This run uses the IHP SG13G2 PDK with a modified .lib file. The gates' delay, capacitance and power values were changed, so the results differ from those of the original IHP SG13G2. The other PDK files (.lef, .gds, wire RC) are unchanged.

--- src/rtl/cnt20_sequencer.sv ---
`default_nettype none
// ============================================================================
// Module   : cnt20_sequencer
// Brief    : Step controller for a mod-MODULUS up/down counter: manual, auto
//            and ping-pong stepping with a shadow position.
// Revision : 1.0 - initial release
// ============================================================================
module cnt20_sequencer #(
  parameter int MODULUS  = 20,
  parameter int TICK_DIV = 4
) (
  input  logic       clock,
  input  logic       SW0,
  input  logic       SW1,
  input  logic       SW2,
  input  logic       SW3,
  input  logic       SW4,
  output logic       step,
  output logic       dir,
  output logic [4:0] pos,
  output logic [1:0] state
);

  localparam int              c_TW       = (TICK_DIV > 2) ? $clog2(TICK_DIV) : 1;
  localparam logic [4:0]      c_POS_MAX  = 5'(MODULUS - 1);
  localparam logic [c_TW-1:0] c_TICK_MAX = c_TW'(TICK_DIV - 1);

  typedef enum logic [1:0] {
    IDLE = 2'd0,
    RUN  = 2'd1,
    TURN = 2'd2
  } state_t;

  logic [4:1]      r_sync_a;
  logic [4:1]      r_sync;
  logic            r_s1_d;
  logic            r_s4_d;

  state_t          r_state, w_state;
  logic [c_TW-1:0] r_tick,  w_tick;
  logic            r_step,  w_step;
  logic            r_dir,   w_dir;
  logic [4:0]      r_pos,   w_pos;
  logic            r_pp,    w_pp;

  logic            w_req;
  logic            w_pp_eff;
  logic            w_d;
  logic            w_at_end;
  logic            w_due;

  always_ff @(posedge clock or negedge SW0) begin
    if (!SW0) begin
      r_sync_a <= '0;
      r_sync   <= '0;
      r_s1_d   <= 1'b0;
      r_s4_d   <= 1'b0;
    end else begin
      r_sync_a <= {SW4, SW3, SW2, SW1};
      r_sync   <= r_sync_a;
      r_s1_d   <= r_sync[1];
      r_s4_d   <= r_sync[4];
    end
  end

  assign w_req    = r_sync[1] & ~r_s1_d;
  // Ping-pong direction is captured from SW2 on the cycle the mode turns on.
  assign w_pp_eff = (r_sync[4] & ~r_s4_d) ? r_sync[2] : r_pp;
  assign w_d      = r_sync[4] ? w_pp_eff : r_sync[2];
  assign w_at_end = r_sync[4] & (w_d ? (r_pos == 5'd0) : (r_pos == c_POS_MAX));

  always_ff @(posedge clock or negedge SW0) begin
    if (!SW0) begin
      r_state <= IDLE;
      r_tick  <= '0;
      r_step  <= 1'b0;
      r_dir   <= 1'b0;
      r_pos   <= '0;
      r_pp    <= 1'b0;
    end else begin
      r_state <= w_state;
      r_tick  <= w_tick;
      r_step  <= w_step;
      r_dir   <= w_dir;
      r_pos   <= w_pos;
      r_pp    <= w_pp;
    end
  end

  always_comb begin
    w_state = r_state;
    w_tick  = r_tick;
    w_step  = 1'b0;
    w_dir   = r_dir;
    w_pos   = r_pos;
    w_pp    = w_pp_eff;
    w_due   = 1'b0;

    case (r_state)
      IDLE: begin
        if (r_sync[3]) begin
          w_state = RUN;
          w_tick  = '0;
        end else begin
          w_due = w_req;
        end
      end
      RUN: begin
        // Leaving auto mode takes priority over a tick wrap on the same edge.
        if (!r_sync[3]) begin
          w_state = IDLE;
          w_tick  = '0;
        end else if (r_tick == c_TICK_MAX) begin
          w_tick = '0;
          w_due  = 1'b1;
        end else begin
          w_tick = r_tick + c_TW'(1);
        end
      end
      TURN: begin
        w_state = r_sync[3] ? RUN : IDLE;
        w_tick  = '0;
      end
      default: begin
        w_state = IDLE;
        w_tick  = '0;
      end
    endcase

    if (w_due) begin
      if (w_at_end) begin
        w_state = TURN;
        w_dir   = ~w_d;
        w_pp    = ~w_d;
      end else begin
        w_step = 1'b1;
        w_dir  = w_d;
        if (w_d) w_pos = (r_pos == 5'd0) ? c_POS_MAX : r_pos - 5'd1;
        else     w_pos = (r_pos == c_POS_MAX) ? 5'd0 : r_pos + 5'd1;
      end
    end
  end

  assign step  = r_step;
  assign dir   = r_dir;
  assign pos   = r_pos;
  assign state = r_state;

endmodule
`default_nettype wire
--- config.mk ---
export PLATFORM = ihp-sg13g2
export DESIGN_NAME = cnt20_sequencer
export DESIGN_NICKNAME = d
export VERILOG_FILES = /design/src/rtl/cnt20_sequencer.sv
export SDC_FILE = /design/constraint.sdc
export NUM_CORES = 1
export LEC_CHECK = 0
export ABC_AREA = 1
export BUFFER_PORTS_ARGS = -buffer_cell sg13g2_buf_2
export CORE_UTILIZATION = 35
export DETAILED_ROUTE_END_ITERATION = 6
export LIB_FILES = /design/modified/sg13g2_stdcell_typ_1p20V_25C.lib
export PLACE_DENSITY_LB_ADDON = 0.15
export SETUP_SLACK_MARGIN = 0.02
export SYNTH_ARGS = -nofsm -noshare
export SYNTH_HDL_FRONTEND = slang
export SYNTH_SLANG_ARGS = --single-unit
--- constraint.sdc ---
create_clock -name clock -period 1.2 [get_ports clock]
set_input_delay 0.12 -clock clock [delete_from_list [all_inputs] [get_ports clock]]
set_output_delay 0.12 -clock clock [all_outputs]
set_load 0.05 [all_outputs]
--- ihp-sg13g2_excerpts/config.mk ---
# Excerpt of ihp-sg13g2/config.mk
# A value set with ?= is a default, which the design's own settings replace.
export DONT_USE_CELLS += \
sg13g2_lgcp_1 \
sg13g2_sighold \
sg13g2_slgcp_1 \
sg13g2_dfrbp_2
export CORE_MARGIN ?= 17.5
export PLACE_DENSITY ?= 0.65
export MIN_ROUTING_LAYER    ?= Metal2
export MAX_ROUTING_LAYER    ?= Metal5
--- ihp-sg13g2_excerpts/tech.lef ---
# Excerpt of ihp-sg13g2/lef/sg13g2_tech.lef
LAYER Metal1
  TYPE ROUTING ;
  DIRECTION HORIZONTAL ;
  PITCH 0.42 ;
  WIDTH 0.16 ;
END Metal1
LAYER Metal2
  TYPE ROUTING ;
  DIRECTION VERTICAL ;
  PITCH 0.48 ;
  WIDTH 0.20 ;
END Metal2
LAYER Metal3
  TYPE ROUTING ;
  DIRECTION HORIZONTAL ;
  PITCH 0.42 ;
  WIDTH 0.20 ;
END Metal3
LAYER Metal4
  TYPE ROUTING ;
  DIRECTION VERTICAL ;
  PITCH 0.48 ;
  WIDTH 0.20 ;
END Metal4
LAYER Metal5
  TYPE ROUTING ;
  DIRECTION HORIZONTAL ;
  PITCH 0.42 ;
  WIDTH 0.20 ;
END Metal5
# Excerpt of ihp-sg13g2/lef/sg13g2_stdcell.lef
SITE CoreSite
  CLASS CORE ;
  SIZE 0.48 BY 3.78 ;
END CoreSite
--- ihp-sg13g2_excerpts/setRC.tcl ---
# Excerpt of ihp-sg13g2/setRC.tcl
# kohm/um and pF/um, for estimates until the routed wires are extracted.
set_layer_rc -layer Metal2 -resistance 2.53519E-03 -capacitance 1.69121E-04
set_layer_rc -layer Metal3 -resistance 1.54329E-03 -capacitance 1.82832E-04
set_layer_rc -layer Metal4 -resistance 6.31424E-04 -capacitance 1.66454E-04
set_layer_rc -layer Metal5 -resistance 6.84051E-04 -capacitance 8.57431E-05
set_wire_rc -signal -resistance 2.07259E-03 -capacitance 1.73072E-04
set_wire_rc -clock -resistance 2.48603E-03 -capacitance 1.44812E-04
--- ihp-sg13g2_excerpts/modified/cells.lib ---
/* modified .lib (not the original values) */
/* An excerpt, not the whole library; the values are the modified ones that the flow read. It holds,
   for a selection of cell families, the type with the most instances after synthesis of run 1. It
   also covers part of the worst setup path after synthesis of run 1. Delay tables are given for
   some arcs of that path, cut to the rows and columns near its slews and loads. Where several
   tables fit an arc's edges, the slowest sets its delay; tables that set no delay on this path are
   left out. The other tables are samples, cut to their first index points. Everything else is left
   out. */
/* /design/modified/sg13g2_stdcell_typ_1p20V_25C.lib (modified) */
library (sg13g2_stdcell_typ_1p20V_25C) {
  delay_model : table_lookup;
  capacitive_load_unit (1,pf);
  leakage_power_unit : "1pW";
  time_unit : "1ns";
  voltage_unit : "1V";
  nom_voltage : 1.2;
  power_lut_template (POWER_7x7ds1) {
    variable_1 : input_transition_time;
    variable_2 : total_output_net_capacitance;
  }
  lu_table_template (TIMING_DELAY_7x7ds1) {
    variable_1 : input_net_transition;
    variable_2 : total_output_net_capacitance;
  }
  power_lut_template (passive_POWER_7x1ds1) {
    variable_1 : input_transition_time;
  }
  cell (sg13g2_a21oi_1) {
    area : 9.072;
    cell_leakage_power : 207.203;
    pin (Y) {
      direction : "output";
      function : "!((A1*A2)+B1)";
      timing () {
        related_pin : "A1";
        timing_sense : negative_unate;
        timing_type : combinational;
        cell_rise (TIMING_DELAY_7x7ds1) {
          index_1 ("0.0186, 0.0966");
          index_2 ("0.001, 0.0234, 0.039");
          values ( \
            "0.0384664, 0.146536, 0.220364", \
            "0.0595712, 0.173153, 0.247328" \
          );
        }
      }
    }
    pin (A1) {
      direction : "input";
      capacitance : 0.00283308;
    }
    pin (A2) {
      direction : "input";
      capacitance : 0.00286652;
    }
    pin (B1) {
      direction : "input";
      capacitance : 0.00270559;
    }
  }
  cell (sg13g2_buf_8) {
    area : 23.5872;
    cell_leakage_power : 838.155;
    pin (X) {
      direction : "output";
      function : "A";
      timing () {
        related_pin : "A";
        timing_sense : positive_unate;
        timing_type : combinational;
        cell_rise (TIMING_DELAY_7x7ds1) {
          index_1 ("0.0186, 0.0966, 0.174");
          index_2 ("0.001, 0.1872");
          values ( \
            "0.0486072, 0.111979", \
            "0.0815003, 0.145895", \
            "0.1029, 0.169003" \
          );
        }
      }
    }
    pin (A) {
      direction : "input";
      capacitance : 0.00616736;
    }
  }
  cell (sg13g2_dfrbpq_1) {
    area : 48.9888;
    cell_leakage_power : 607.514;
    pin (Q) {
      direction : "output";
      function : "IQ";
      timing () {
        related_pin : "CLK";
        timing_sense : non_unate;
        timing_type : rising_edge;
        cell_rise (TIMING_DELAY_7x7ds1) {
          index_1 ("0.0186, 0.0966, 0.174");
          index_2 ("0.0234, 0.039, 0.0648");
          values ( \
            "0.132934, 0.158923, 0.202045", \
            "0.155821, 0.18188, 0.224788", \
            "0.17115, 0.197203, 0.240103" \
          );
        }
      }
    }
    pin (CLK) {
      direction : "input";
      capacitance : 0.00196647;
      internal_power () {
        rise_power (passive_POWER_7x1ds1) {
          index_1 ("0.0186, 0.0966, 0.174");
          values ( \
            "0.0121515, 0.0117266, 0.0117556" \
          );
        }
      }
    }
    pin (D) {
      direction : "input";
      capacitance : 0.00100793;
    }
    pin (RESET_B) {
      direction : "input";
      capacitance : 0.00361153;
    }
    ff (IQ,IQN) {
      clear : "RESET_B'";
      clocked_on : "CLK";
      next_state : "D";
    }
  }
  cell (sg13g2_inv_1) {
    area : 5.4432;
    cell_leakage_power : 93.2447;
    pin (Y) {
      direction : "output";
      function : "!(A)";
      timing () {
        related_pin : "A";
        timing_sense : negative_unate;
        timing_type : combinational;
        cell_rise (TIMING_DELAY_7x7ds1) {
          index_1 ("0.0186, 0.0966, 0.174");
          index_2 ("0.001, 0.0234, 0.039");
          values ( \
            "0.0133671, 0.055183, 0.0832891", \
            "0.0258917, 0.0827964, 0.112022", \
            "0.0321485, 0.10467, 0.137304" \
          );
        }
      }
    }
    pin (A) {
      direction : "input";
      capacitance : 0.00272408;
    }
  }
  cell (sg13g2_nand2_1) {
    area : 7.2576;
    cell_leakage_power : 146.242;
    pin (Y) {
      direction : "output";
      function : "!(A*B)";
      timing () {
        related_pin : "B";
        timing_sense : negative_unate;
        timing_type : combinational;
        cell_fall (TIMING_DELAY_7x7ds1) {
          index_1 ("0.0186, 0.0966, 0.174");
          index_2 ("0.001, 0.0234, 0.039");
          values ( \
            "0.0196341, 0.071778, 0.107441", \
            "0.0334289, 0.0924336, 0.128536", \
            "0.0414239, 0.109961, 0.147841" \
          );
        }
      }
      internal_power () {
        related_pin : "B";
        rise_power (POWER_7x7ds1) {
          index_1 ("0.0186, 0.0966, 0.174");
          index_2 ("0.001, 0.0234, 0.039");
          values ( \
            "0.00237851, 0.00255841, 0.00252831", \
            "0.00219249, 0.00239242, 0.00239876", \
            "0.00233435, 0.00231723, 0.00236247" \
          );
        }
      }
    }
    pin (A) {
      direction : "input";
      capacitance : 0.00294365;
    }
    pin (B) {
      direction : "input";
      capacitance : 0.00303768;
    }
  }
  cell (sg13g2_nand2_2) {
    area : 10.8864;
    pin (Y) {
      direction : "output";
      function : "!(A*B)";
      timing () {
        related_pin : "B";
        timing_sense : negative_unate;
        timing_type : combinational;
        cell_rise (TIMING_DELAY_7x7ds1) {
          index_1 ("0.0186, 0.0966");
          index_2 ("0.001, 0.0468");
          values ( \
            "0.0137831, 0.0505818", \
            "0.0273127, 0.0747622" \
          );
        }
      }
    }
    pin (A) {
      direction : "input";
      capacitance : 0.00570345;
    }
    pin (B) {
      direction : "input";
      capacitance : 0.00582739;
    }
  }
  cell (sg13g2_nand3_1) {
    area : 9.072;
    pin (Y) {
      direction : "output";
      function : "!(A*B*C)";
      timing () {
        related_pin : "A";
        timing_sense : negative_unate;
        timing_type : combinational;
        cell_fall (TIMING_DELAY_7x7ds1) {
          index_1 ("0.0186, 0.0966");
          index_2 ("0.001, 0.0234");
          values ( \
            "0.0246006, 0.100936", \
            "0.0388755, 0.121565" \
          );
        }
      }
    }
    pin (A) {
      direction : "input";
      capacitance : 0.00293737;
    }
    pin (B) {
      direction : "input";
      capacitance : 0.00306968;
    }
    pin (C) {
      direction : "input";
      capacitance : 0.00303875;
    }
  }
  cell (sg13g2_nand4_1) {
    area : 10.8864;
    pin (Y) {
      direction : "output";
      function : "!(A*B*C*D)";
      timing () {
        related_pin : "A";
        timing_sense : negative_unate;
        timing_type : combinational;
        cell_fall (TIMING_DELAY_7x7ds1) {
          index_1 ("0.0186, 0.0966, 0.174");
          index_2 ("0.001, 0.0234");
          values ( \
            "0.0319996, 0.132278", \
            "0.0466389, 0.150921", \
            "0.0569537, 0.169537" \
          );
        }
      }
    }
    pin (A) {
      direction : "input";
      capacitance : 0.00292845;
    }
    pin (B) {
      direction : "input";
      capacitance : 0.00307055;
    }
    pin (C) {
      direction : "input";
      capacitance : 0.00308965;
    }
    pin (D) {
      direction : "input";
      capacitance : 0.00305933;
    }
  }
  cell (sg13g2_nor2_1) {
    area : 7.2576;
    cell_leakage_power : 194.041;
    pin (Y) {
      direction : "output";
      function : "!(A+B)";
      timing () {
        related_pin : "A";
        timing_sense : negative_unate;
        timing_type : combinational;
        cell_rise (TIMING_DELAY_7x7ds1) {
          index_1 ("0.0186, 0.0966");
          index_2 ("0.001, 0.0234, 0.039");
          values ( \
            "0.0251687, 0.10375, 0.157618", \
            "0.0393664, 0.122424, 0.176473" \
          );
        }
      }
    }
    pin (A) {
      direction : "input";
      capacitance : 0.00297987;
    }
    pin (B) {
      direction : "input";
      capacitance : 0.00286068;
    }
  }
  cell (sg13g2_o21ai_1) {
    area : 9.072;
    cell_leakage_power : 263.411;
    pin (Y) {
      direction : "output";
      function : "!((A1+A2)*B1)";
      timing () {
        related_pin : "A1";
        timing_sense : negative_unate;
        timing_type : combinational;
        cell_rise (TIMING_DELAY_7x7ds1) {
          index_1 ("0.0186, 0.0966");
          index_2 ("0.001, 0.0234, 0.039");
          values ( \
            "0.0454522, 0.152066, 0.225069", \
            "0.0648368, 0.174102, 0.247297" \
          );
        }
      }
    }
    pin (A1) {
      direction : "input";
      capacitance : 0.00357384;
    }
    pin (A2) {
      direction : "input";
      capacitance : 0.00354104;
    }
    pin (B1) {
      direction : "input";
      capacitance : 0.00340221;
    }
  }
  cell (sg13g2_xnor2_1) {
    area : 14.5152;
    cell_leakage_power : 405.115;
    pin (Y) {
      direction : "output";
      function : "!(A^B)";
      timing () {
        related_pin : "B";
        timing_sense : positive_unate;
        timing_type : combinational;
        when : "A";
        cell_rise (TIMING_DELAY_7x7ds1) {
          index_1 ("0.0186, 0.0966");
          index_2 ("0.001, 0.0234, 0.039");
          values ( \
            "0.043566, 0.0863334, 0.113731", \
            "0.0642118, 0.107944, 0.135596" \
          );
        }
      }
      internal_power () {
        related_pin : "B";
        rise_power (POWER_7x7ds1) {
          index_1 ("0.0186, 0.0966");
          index_2 ("0.001, 0.0234, 0.039");
          values ( \
            "0.00779557, 0.00776317, 0.00758631", \
            "0.00746512, 0.00761962, 0.00758207" \
          );
        }
      }
    }
    pin (A) {
      direction : "input";
      capacitance : 0.00393525;
    }
    pin (B) {
      direction : "input";
      capacitance : 0.00356182;
    }
  }
}
# results with the modified .lib
# [Yosys cells after proc, flatten, opt, wreduce, memory -nomap -nowiden]
# Index checks and enable logic that the tools add are counted.
[totals] ff_bits=22 in_bits=6 out_inout_bits=9 wordCells=53
[op_classes] n_addsub=3 eq_ne=5 mux=25 n_bitwise=7 reduce_logical=3
[op_table] op="2-to-1 mux 5 bit" n=3
[op_table] op="2-to-1 mux 2 bit" n=7
[op_table] op="2-to-1 mux 1 bit" n=12
[op_table] op="case mux 2 bit (3 select lines)" n=1
[op_table] op="adder 5 x 1 -> 5 bit (second input constant)" n=1
[op_table] op="== test 5 bit (second input constant)" n=1
[op_table] op="zero test 5 bit" n=1
[op_table] op="subtractor 5 x 1 -> 5 bit (second input constant)" n=1
[op_table] op="== test 2 bit (second input constant)" n=2
[op_table] op="NOT 1 bit" n=4
[op_table] op="case mux 2 bit (2 select lines)" n=1
[op_table] op="bitwise AND 1 bit" n=3
[op_table] op="adder 2 x 1 -> 2 bit (second input constant)" n=1
[op_table] op="== test 2 x 1 -> 1 bit (second input constant)" n=1
[op_table] op="zero test 2 bit" n=1
[op_table] op="!= test 2 bit (second input constant)" n=1
[op_table] op="case mux 1 bit (2 select lines)" n=1
[op_table] op="AND reduction 2 bit" n=1

# [Logic depth before layout (Yosys ltp)]
# Gate-level depths: netlist of run 1.
[logic_depth] word_depth=8 depth_mapped=11 depth_no_buf=11

# [Worst setup path before layout of run 1]
# OpenSTA, ideal clock, no wires.
[synth_path] path_type="reg2reg" startpoint="reg r_pos[1], in the netlist pos[1]" endpoint="reg r_pos[0], in the netlist pos[0]" setup_ns=0.072 arrival_time_ns=0.552 required_time_ns=1.128 setup_slack_ns=0.576 path_stages_with_launch=8 path_buffers=0 synth_period_minus_slack_ns=0.624 path_cell_list="dfrbpq_1 nand2_1 inv_1 nand4_1 nand2_2 nand3_1 nand2_2 xnor2_1"
[synth_between] elab_chain_cells=5 word_cells_on_any_way=9 classes_between="eq/ne: 1; mux: 4; bitwise: 2; reduce/logical: 2"
[synth_lines] item="from (decl)" line_no="43" rtl="logic [4:0] r_pos, w_pos;"
[synth_lines] item="from (signal assigned)" line_no="85" rtl="r_pos <= w_pos;"
[synth_lines] item="== test 5 bit / zero test 5 bit (equally long branches)" line_no="70, 139, 138"
[synth_lines] item="2-to-1 mux 1 bit" line_no="70" rtl="assign w_at_end = r_sync[4] & (w_d ? (r_pos == 5'd0) : (r_pos == c_POS_MAX));"
[synth_lines] item="bitwise AND 1 bit" line_no="70"
[synth_lines] item="NOT 1 bit (no line)"
[synth_lines] item="AND reduction 2 bit (no line)"
# Several ways; a longest one is shown, not always the timed one.
# A chain may end at the register's enable or synchronous reset.

# [Worst setup path after layout of run 1]
[layout_path] startpoint="reg r_pos[2], in the netlist pos[2]" endpoint="reg r_pos[0], in the netlist pos[0]"
# The elaborated chain is that of the path after synthesis.

# [Use of the excerpt's cells after synthesis of run 1]
[synth_cell_usage] lib_cell="nand2_1" n=33 area_um2=239.5
[synth_cell_usage] lib_cell="dfrbpq_1" n=22 area_um2=1077.8
[synth_cell_usage] lib_cell="inv_1" n=14 area_um2=76.2
[synth_cell_usage] lib_cell="nand3_1" n=10 area_um2=90.7
[synth_cell_usage] lib_cell="xnor2_1" n=7 area_um2=101.6
[synth_cell_usage] lib_cell="nor2_1" n=6 area_um2=43.5
[synth_cell_usage] lib_cell="nand2_2" n=4 area_um2=43.5
[synth_cell_usage] lib_cell="nand4_1" n=2 area_um2=21.8
[synth_cell_usage] lib_cell="buf_8" n=1 area_um2=23.6
[synth_cell_usage] lib_cell="a21oi_1" n=1 area_um2=9.1
[synth_cell_usage] lib_cell="o21ai_1" n=1 area_um2=9.1
[synth_cell_usage] lib_cell="other types (6)" n=14 area_um2=139.7
[synth_cell_usage] lib_cell="total" n=115 area_um2=1876.1

# [Worst setup path after synthesis of run 1, arc by arc]
# OpenSTA, ideal clock, no wires.
[synth_launch] path_type="reg2reg" launch_clock_arrival_ns=0.0000
[synth_arcs] lib_cell="dfrbpq_1" arc="CLK to Q" edges="rise to rise" input_slew_ns=0.0000 output_load_pF=0.0620 arc_delay_ns=0.1919
[synth_arcs] lib_cell="nand2_1" arc="B to Y" edges="rise to fall" input_slew_ns=0.1546 output_load_pF=0.0090 arc_delay_ns=0.0631
[synth_arcs] lib_cell="inv_1" arc="A to Y" edges="fall to rise" input_slew_ns=0.0477 output_load_pF=0.0059 arc_delay_ns=0.0284
[synth_arcs] lib_cell="nand4_1" arc="A to Y" edges="rise to fall" input_slew_ns=0.0244 output_load_pF=0.0078 arc_delay_ns=0.0635
[synth_arcs] lib_cell="nand2_2" arc="B to Y" edges="fall to rise" input_slew_ns=0.0754 output_load_pF=0.0030 arc_delay_ns=0.0256
[synth_arcs] lib_cell="nand3_1" arc="A to Y" edges="rise to fall" input_slew_ns=0.0173 output_load_pF=0.0202 arc_delay_ns=0.0897
[synth_arcs] lib_cell="nand2_2" arc="A to Y" edges="fall to rise" input_slew_ns=0.1042 output_load_pF=0.0183 arc_delay_ns=0.0419
[synth_arcs] lib_cell="xnor2_1" arc="B to Y" edges="rise to rise" input_slew_ns=0.0344 output_load_pF=0.0010 arc_delay_ns=0.0478
[synth_path_end] arrival_time_ns=0.5518 required_time_ns=1.1278 setup_slack_ns=0.5760

# results with the modified .lib
==> summary.txt, run 1 <==
Run status
  – Outcome: finished clean

Setup path
  – Start-to-end type of the worst setup path: register to register
  – Arrival time worst endpoint: 0.71 ns
  – Startpoint class of the critical path: register
  – CP peak stage delay: 0.12 ns
  – Highest fanout seen on the critical path: 6
  – Reg2Reg Capture Point: pos[0]
  – Slowest stage cell on the critical path: sg13g2_dfrbpq_1
  – Worst path depth: 6
  – Data required time of the critical path: 1.28 ns
  – Crit path from: pos[2]
  – Cell family with the largest share of critical-path delay: simple AND/OR/NAND/NOR gates
  – Crit path cell chain: inv_1, nand4_1, nand3_1, nand3_1, nand2_2, xnor2_1
  – Element type at the critical path end: register
  – Most used cell along the critical path: sg13g2_nand3_1
  – Buf/Inv on CP: 1
  – Number of cells on the worst reg-to-reg path: 6
  – Register-to-register setup slack: ~0.57 ns
  – Startpoint of the lowest-slack register-to-register path: pos[2]
  – Worst setup endpoint: pos[0]

Clock tree
  – Post-cts resize count: 0
  – Clk Latency, worst-skew pair: ~0.15 ns
  – Number of levels the H-tree was split into: 2
  – CTS root buf: sg13g2_buf_4
  – Num CTS Buffers: 5
  – TritonCTS clock tree: built
  – Max Buffers Root-to-Sink: 2
  – Cts hold-fix bufs: 0
  – Clk slew on worst S/H paths: 0.03 ns
  – Postcts setup bufs: 0
  – Clk sink count: 22

Route
  – Detailed Routing Iterations Pass 1: 4
  – Total wire length after detailed routing: about 2.6 mm
  – Wire length per cell: between 15 and 20 um
  – Total DRC errors in the routed layout: 0
  – Routed Antenna Nets: 0
  – Via count of the routed design: 743
  – Via count normalized by instance count: 5.42
  – Initial DRC Count: 42

Timing
  – Highest achievable clock rate: 1.60 GHz
  – Max-slew violation total from the final report: 0
  – Tightest slew margin relative to the limit: between 90 and 100%
  – Post-route minimum period: 0.626 ns
  – Setup repair after global routing missed its margin: false
  – Pins over their fanout limit: 0
  – Total Negative Setup Slacks: 0 ns
  – Worst hold slack after final layout: 0.0321 ns
  – Hold violation count in the final report: 0
  – Setup Skew: 0.00433 ns
  – Final period utilization: 52.2%
  – Total of endpoints with negative setup slack in the final report: 0
  – Worst Tran Pin Value: ~0.16 ns

Power and ir drop
  – Internal Dissipation: 1.81 mW
  – Combinational share of power: 26.4%
  – Share of total power in sequential cells: 56.9%
  – Relative contribution of the clock network to total power: 16.7%
  – Leakage power: 398 nW
  – IR Drop Worst-Case VDD: 7.20 mV
  – Power Density: 1130 mW/mm2
  – Proportion of total power due to net switching: 23.7%
  – P_sw: 0.560 mW

Yosys
  – Synth Instances: 115
  – Share of the yosys chip area belonging to registers: 57.4%
  – Area share of the largest cell type after synthesis: 57.4%
  – Cell area after technology mapping: 0.00188 mm2
  – Largest cells by area after synthesis: sg13g2_dfrbpq_1 (57%), sg13g2_nand2_1 (13%), sg13g2_xnor2_1 (5.4%), sg13g2_nand3_1 (4.8%), sg13g2_inv_1 (4.1%)
  – Synth area leader: sg13g2_dfrbpq_1
  – Synthesized area divided by synthesized cell count: 16.3 um2
  – Seq cells post-synth: 22
  – Syn Nets: 121
  – Number of distinct library cells after synthesis: 17
  – Number of warning messages in the yosys log: 1

Cells and area
  – Core utilization of the finished layout: a little over two fifths
  – Number of nets in the final layout: roughly 140
  – Proportion of layout cells with a drive suffix above 1: between 10% and 20%
  – Area Overhead vs Synth: 11.1%
  – Ant. Diodes: 0
  – Total non-filler cell area in the finished layout: 0.00208 mm2

Global route
  – GRT Total Usage: ~3.5%
  – Maximum number of pins on one net before global-route repair: 9
  – Global-route wire length before repair: around 4.6 mm
  – Number of antenna violations at the first check in global routing: 0
  – Total global routing overflow: 0
  – Vias in the first global route: approximately 800

Floorplanning
  – Placeable core region: roughly 0.0049 mm2
  – Die span in x: about 110 um
  – Y dimension of the die: 108 um
  – Ports: 15
  – Row cnt: 18
  – Total die area: 0.0117 mm2
  – Tapcell count: 0
  – Starting density of the core: 38.0%

Placement
  – Count of buffers inserted at the top-level ports: 14
  – Placement-stage cell area: 0.00199 mm2
  – Gp weighted congestion: 0.471
  – Sum of net half-perimeters after detailed placement: 2.00 mm

Run
  – Max-cap violations: 0

Worst hold path
  – Worst hold path cell count: 1
  – Hold Startpoint: SW3
  – Worst min path class: input port to register
==> metal layers <==
metal / global-route usage [%] / wire length, um / vias up
Metal1: - / - / 419
Metal3: 5.63 / 1210 / 4
Metal2: 8.78 / 1330 / 320
Metal5: 0 / 0 / -
Metal4: 0 / 15 / 0
==> area by class of cell <==
class	instances	area (um2)
inverter	14	76.2
fill	307	2850
timing repair buffer	16	142
clock buffer	7	90.7
sequential	22	1080
multi-input combinational	78	699
==> cells by family (layout without fill, tap and decap cells) <==
kind of cell,after synthesis,after routing,share of synthesized area [%]
AOI/OAI and AO/OA,2,2,0.967
and+or+nand+nor,69,69,30.9
DFF,22,22,57.4
xor gates and xnor gates,7,7,5.42
buffers and inverters,15,37,5.32
==> flip-flops by register name, summed over array words and instances, names as in the netlist <==
signal    flops
r_sync_a      4
r_pp          1
r_s4_d        1
pos           5
step          1
r_tick        2
dir           1
r_s1_d        1
state         2
r_sync        4
==> stage by stage <==
step                std cells  setup WS (ns)  power (mW)
floorplan                 115          0.576        1.82
global placement          130          0.589        1.99
detailed placement        130          0.582        1.99
CTS                       137          0.564        2.39
global route              137          0.475        2.50
finish                    137          0.574        2.37
==> synthesized netlist by cell type <==
cell type        instances
sg13g2_inv_1            14
sg13g2_nor2_2            1
sg13g2_nand3_1          10
sg13g2_nor2_1            6
sg13g2_a21oi_1           1
sg13g2_dfrbpq_1         22
sg13g2_nor3_1            3
sg13g2_xnor2_1           7
sg13g2_nor2b_1           4
sg13g2_nand2b_1          4
sg13g2_nand2_2           4
sg13g2_nor3_2            1
sg13g2_nand2_1          33
sg13g2_nand4_1           2
sg13g2_nand3b_1          1
sg13g2_o21ai_1           1
sg13g2_buf_8             1
==> cell usage in the layout, fill, tap and decap left out, drive strengths merged, types with 2 or more instances in the layout <==
cell type / n
nand2: 37
buf: 23
nand4: 2
nor2b: 4
nand3: 10
xnor2: 7
nor2: 7
nor3: 4
inv: 14
dfrbpq: 22
nand2b: 4
==> power groups by stage <==
| stage | clock, mW | sequential (mW) | combinational, mW |
|---|---|---|---|
| after global routing | 0.442 | 1.36 | 0.696 |
| after floorplan | 0 | 1.49 | 0.328 |
| after detailed placement | 0 | 1.36 | 0.629 |
| after global placement | 0 | 1.35 | 0.633 |
| final | 0.395 | 1.35 | 0.624 |
| after CTS | 0.413 | 1.35 | 0.633 |
==> how the worst min path moves through the flow <==
| stage | endpoint | slack (ns) |
|---|---|---|
| detailed placement | r_sync[3] | 0.11 |
| CTS | r_sync_a[3] | 0.02 |
| floorplan | r_sync[1] | 0.11 |
| finish | r_sync_a[3] | 0.03 |
| global placement | r_sync[3] | 0.11 |
| global route | r_sync_a[3] | 0.02 |
(Power assumes the default switching activity.)
==> run 2, diff against run 1 <==
clock period = 0.8 ns   (was 1.2 ns; I/O delays follow)
# results with the modified .lib
==> run 2 against run 1 <==
  * Flip-flop and latch count did not move
  * Largest cell class unchanged
  * Worst setup slack worse by 0.41 ns
  * Die area did not move
  * Cell area increased by 3.2%
  * Critical endpoint unchanged
  * Hold slack better by 0.052 ns
  * Critical path depth unchanged
  * Critical path type unchanged
  * Fmax fell by 1.5%
  * Highest routed layer unchanged
  * Clock skew rose by 0.00058 ns
  * Register-to-register slack got worse by 0.41 ns
==> summary.txt, run 2 (same netlist as run 1, synthesis figures left out) <==
Run status
  – Outcome: finished clean

Timing
  – Worst Tran Pin Value: 0.150 ns (-0.00565 ns)
  – Setup Skew: 0.00491 ns (+0.000581 ns)
  – Total of endpoints with negative setup slack in the final report: 0 (unchanged)
  – Pins over their fanout limit: 0 (unchanged)
  – Setup repair after global routing missed its margin: false
  – Tightest slew margin relative to the limit: 94.0% (+0.23 points)
  – Highest achievable clock rate: 1.57 GHz (-1.5%)
  – Total Negative Setup Slacks: 0 ns (unchanged)
  – Max-slew violation total from the final report: 0 (unchanged)
  – Final WS setup: 0.164 ns (-0.410 ns)
  – Final period utilization: 79.5% (+27 points)
  – Hold violation count in the final report: 0 (unchanged)
  – Post-route minimum period: 0.636 ns (+0.00973 ns)

Route
  – Wire length per cell: 19.2 um (+2.7%)
  – Total DRC errors in the routed layout: 0 (unchanged)
  – Via count normalized by instance count: 5.50 (+1.3%)
  – Detailed Routing Iterations Pass 1: 4 (unchanged)
  – Routed Antenna Nets: 0 (unchanged)
  – Initial DRC Count: 68 (+62%)
  – Total wire length after detailed routing: 2.71 mm (+5.7%)
  – Via count of the routed design: 775 (+4.3%)

Setup path
  – Highest fanout seen on the critical path: 6 (unchanged)
  – Slowest stage cell on the critical path: sg13g2_dfrbpq_1
  – Reg2Reg Capture Point: pos[0]
  – Data required time of the critical path: 0.88 ns (-0.40 ns)
  – CP peak stage delay: 0.12 ns (about the same)
  – Crit path cell chain: inv_1, nand4_1, nand3_1, nand3_1, nand2_2, xnor2_1
  – Startpoint of the lowest-slack register-to-register path: pos[2]
  – Most used cell along the critical path: sg13g2_nand3_1
  – Start-to-end type of the worst setup path: register to register
  – Startpoint class of the critical path: register
  – Number of cells on the worst reg-to-reg path: 6 (unchanged)
  – Element type at the critical path end: register
  – Register-to-register setup slack: 0.16 ns (-0.41 ns)
  – Arrival time worst endpoint: 0.72 ns (about the same)

Power and ir drop
  – Power Density: 1660 mW/mm2 (+47%)
  – Leakage power: 382 nW (-3.9%)
  – IR Drop Worst-Case VDD: 17.7 mV (+150%)

Placement
  – Count of buffers inserted at the top-level ports: 14 (unchanged)
  – Sum of net half-perimeters after detailed placement: 2.01 mm (+0.47%)
  – Post-Place Worst Slack: 0.174 ns (-0.408 ns)
  – Gp weighted congestion: 0.467 (-0.74%)

Floorplanning
  – Die span in x: 108 um (unchanged)
  – Ports: 15 (unchanged)
  – Placeable core region: 0.00493 mm2 (unchanged)
  – Y dimension of the die: 108 um (unchanged)
  – Tapcell count: 0 (unchanged)
  – Row cnt: 18 (unchanged)
  – Total die area: 0.0117 mm2 (unchanged)
  – Starting density of the core: 38.0% (unchanged)

Cells and area
  – Number of nets in the final layout: 147 (+2.8%)
  – Commonest non-fill, non-tap cell in the layout: sg13g2_nand2_1
  – Flip-flop count of the largest register, all copies and words added: 5 (unchanged)
  – Ant. Diodes: 0 (unchanged)
  – Area Overhead vs Synth: 14.7%
  – Commonest cells after routing, fill and taps aside: sg13g2_nand2_1 (33), sg13g2_dfrbpq_1 (22), sg13g2_buf_2 (17)
  – Proportion of layout cells with a drive suffix above 1: 19.9% (+0.15 points)
  – Number of inserted filler cells in the final layout: 322 (+4.9%)

Global route
  – Global-route wire length before repair: 4.74 mm (+3.1%)
  – GRT Total Usage: 3.60% (+0.095 points)
  – Number of antenna violations at the first check in global routing: 0 (unchanged)
  – Total global routing overflow: 0 (unchanged)
  – Maximum number of pins on one net before global-route repair: 9 (unchanged)
  – Vias in the first global route: 838 (+6.8%)

Clock tree
  – Clk Latency, worst-skew pair: 0.16 ns (about the same)
  – Post-cts resize count: 0 (unchanged)
  – TritonCTS clock tree: built
  – Number of levels the H-tree was split into: 2 (unchanged)
  – Max Buffers Root-to-Sink: 2 (unchanged)
  – Num CTS Buffers: 5 (unchanged)
  – Clk slew on worst S/H paths: 0.03 ns (about the same)
  – CTS root buf: sg13g2_buf_4
  – Clk sink count: 22 (unchanged)

Run
  – Max-cap violations: 0 (unchanged)

Worst hold path
  – Worst min path class: input port to async pin
## run 2: cell count changes in the layout (fill, tap and decap cells not counted), sizes merged
cell         change
dlygate4sd3      +4
## run 2: report_power, final
group | internal [mW] | switching, mW
clock network | 0.402 | 0.197
registers | 1.91 | 0.103
logic | 0.409 | 0.554
## run 2: per-stage QoR
step                      utilization (%)  hold WS (ns)  power (mW)  area (um2)  instances
after detailed placement             40.5         0.109        2.98        2000        130
final                                43.6        0.0846        3.58        2150        141
after global routing                 43.6        0.0847        3.76        2150        141
after global placement               40.5         0.108        2.98        2000        130
after CTS                            43.6        0.0856        3.61        2150        141
after floorplan                         -        0.0993        2.73        1880        115
## run 2: worst max-delay path by stage
stage | depth (start not counted) | startpoint | end
after global routing | 7 | pos[0] | pos[0]
after detailed placement | 6 | pos[2] | pos[0]
after global placement | 6 | pos[2] | pos[0]
final | 6 | pos[2] | pos[0]
after floorplan | 7 | pos[1] | pos[0]
after CTS | 6 | pos[2] | pos[0]
## run 2: what timing repair did
action | CTS | global route
setup buffers | 0 | 0
hold endpoints to repair | 4 | 0
hold buffers | 4 | 0
## run 2: layout make-up
type / instances / area [um2] / share of cell area (%)
inverter: 14 / 76.2 / 3.54
timing repair buffer: 20 / 209 / 9.70
sequential: 22 / 1080 / 50.1
multi-input combinational: 78 / 699 / 32.5
clock buffer: 7 / 90.7 / 4.22
## run 2: worst max-delay path, delay by kind of cell, from the launching register on
kind                      cells  cell delay (ns)
and+or+nand+nor               4             0.34
DFF                           1             0.12
xor gates and xnor gates      1             0.05
buffers and inverters         1             0.06
## run 2: metal layers
metal   wire length, um  GRT usage [%]  part of all wire [%]
Metal2             1400           8.78                    52
Metal5                0              0                     0
Metal4               45              0                   1.7
Metal3             1260           5.96                    47
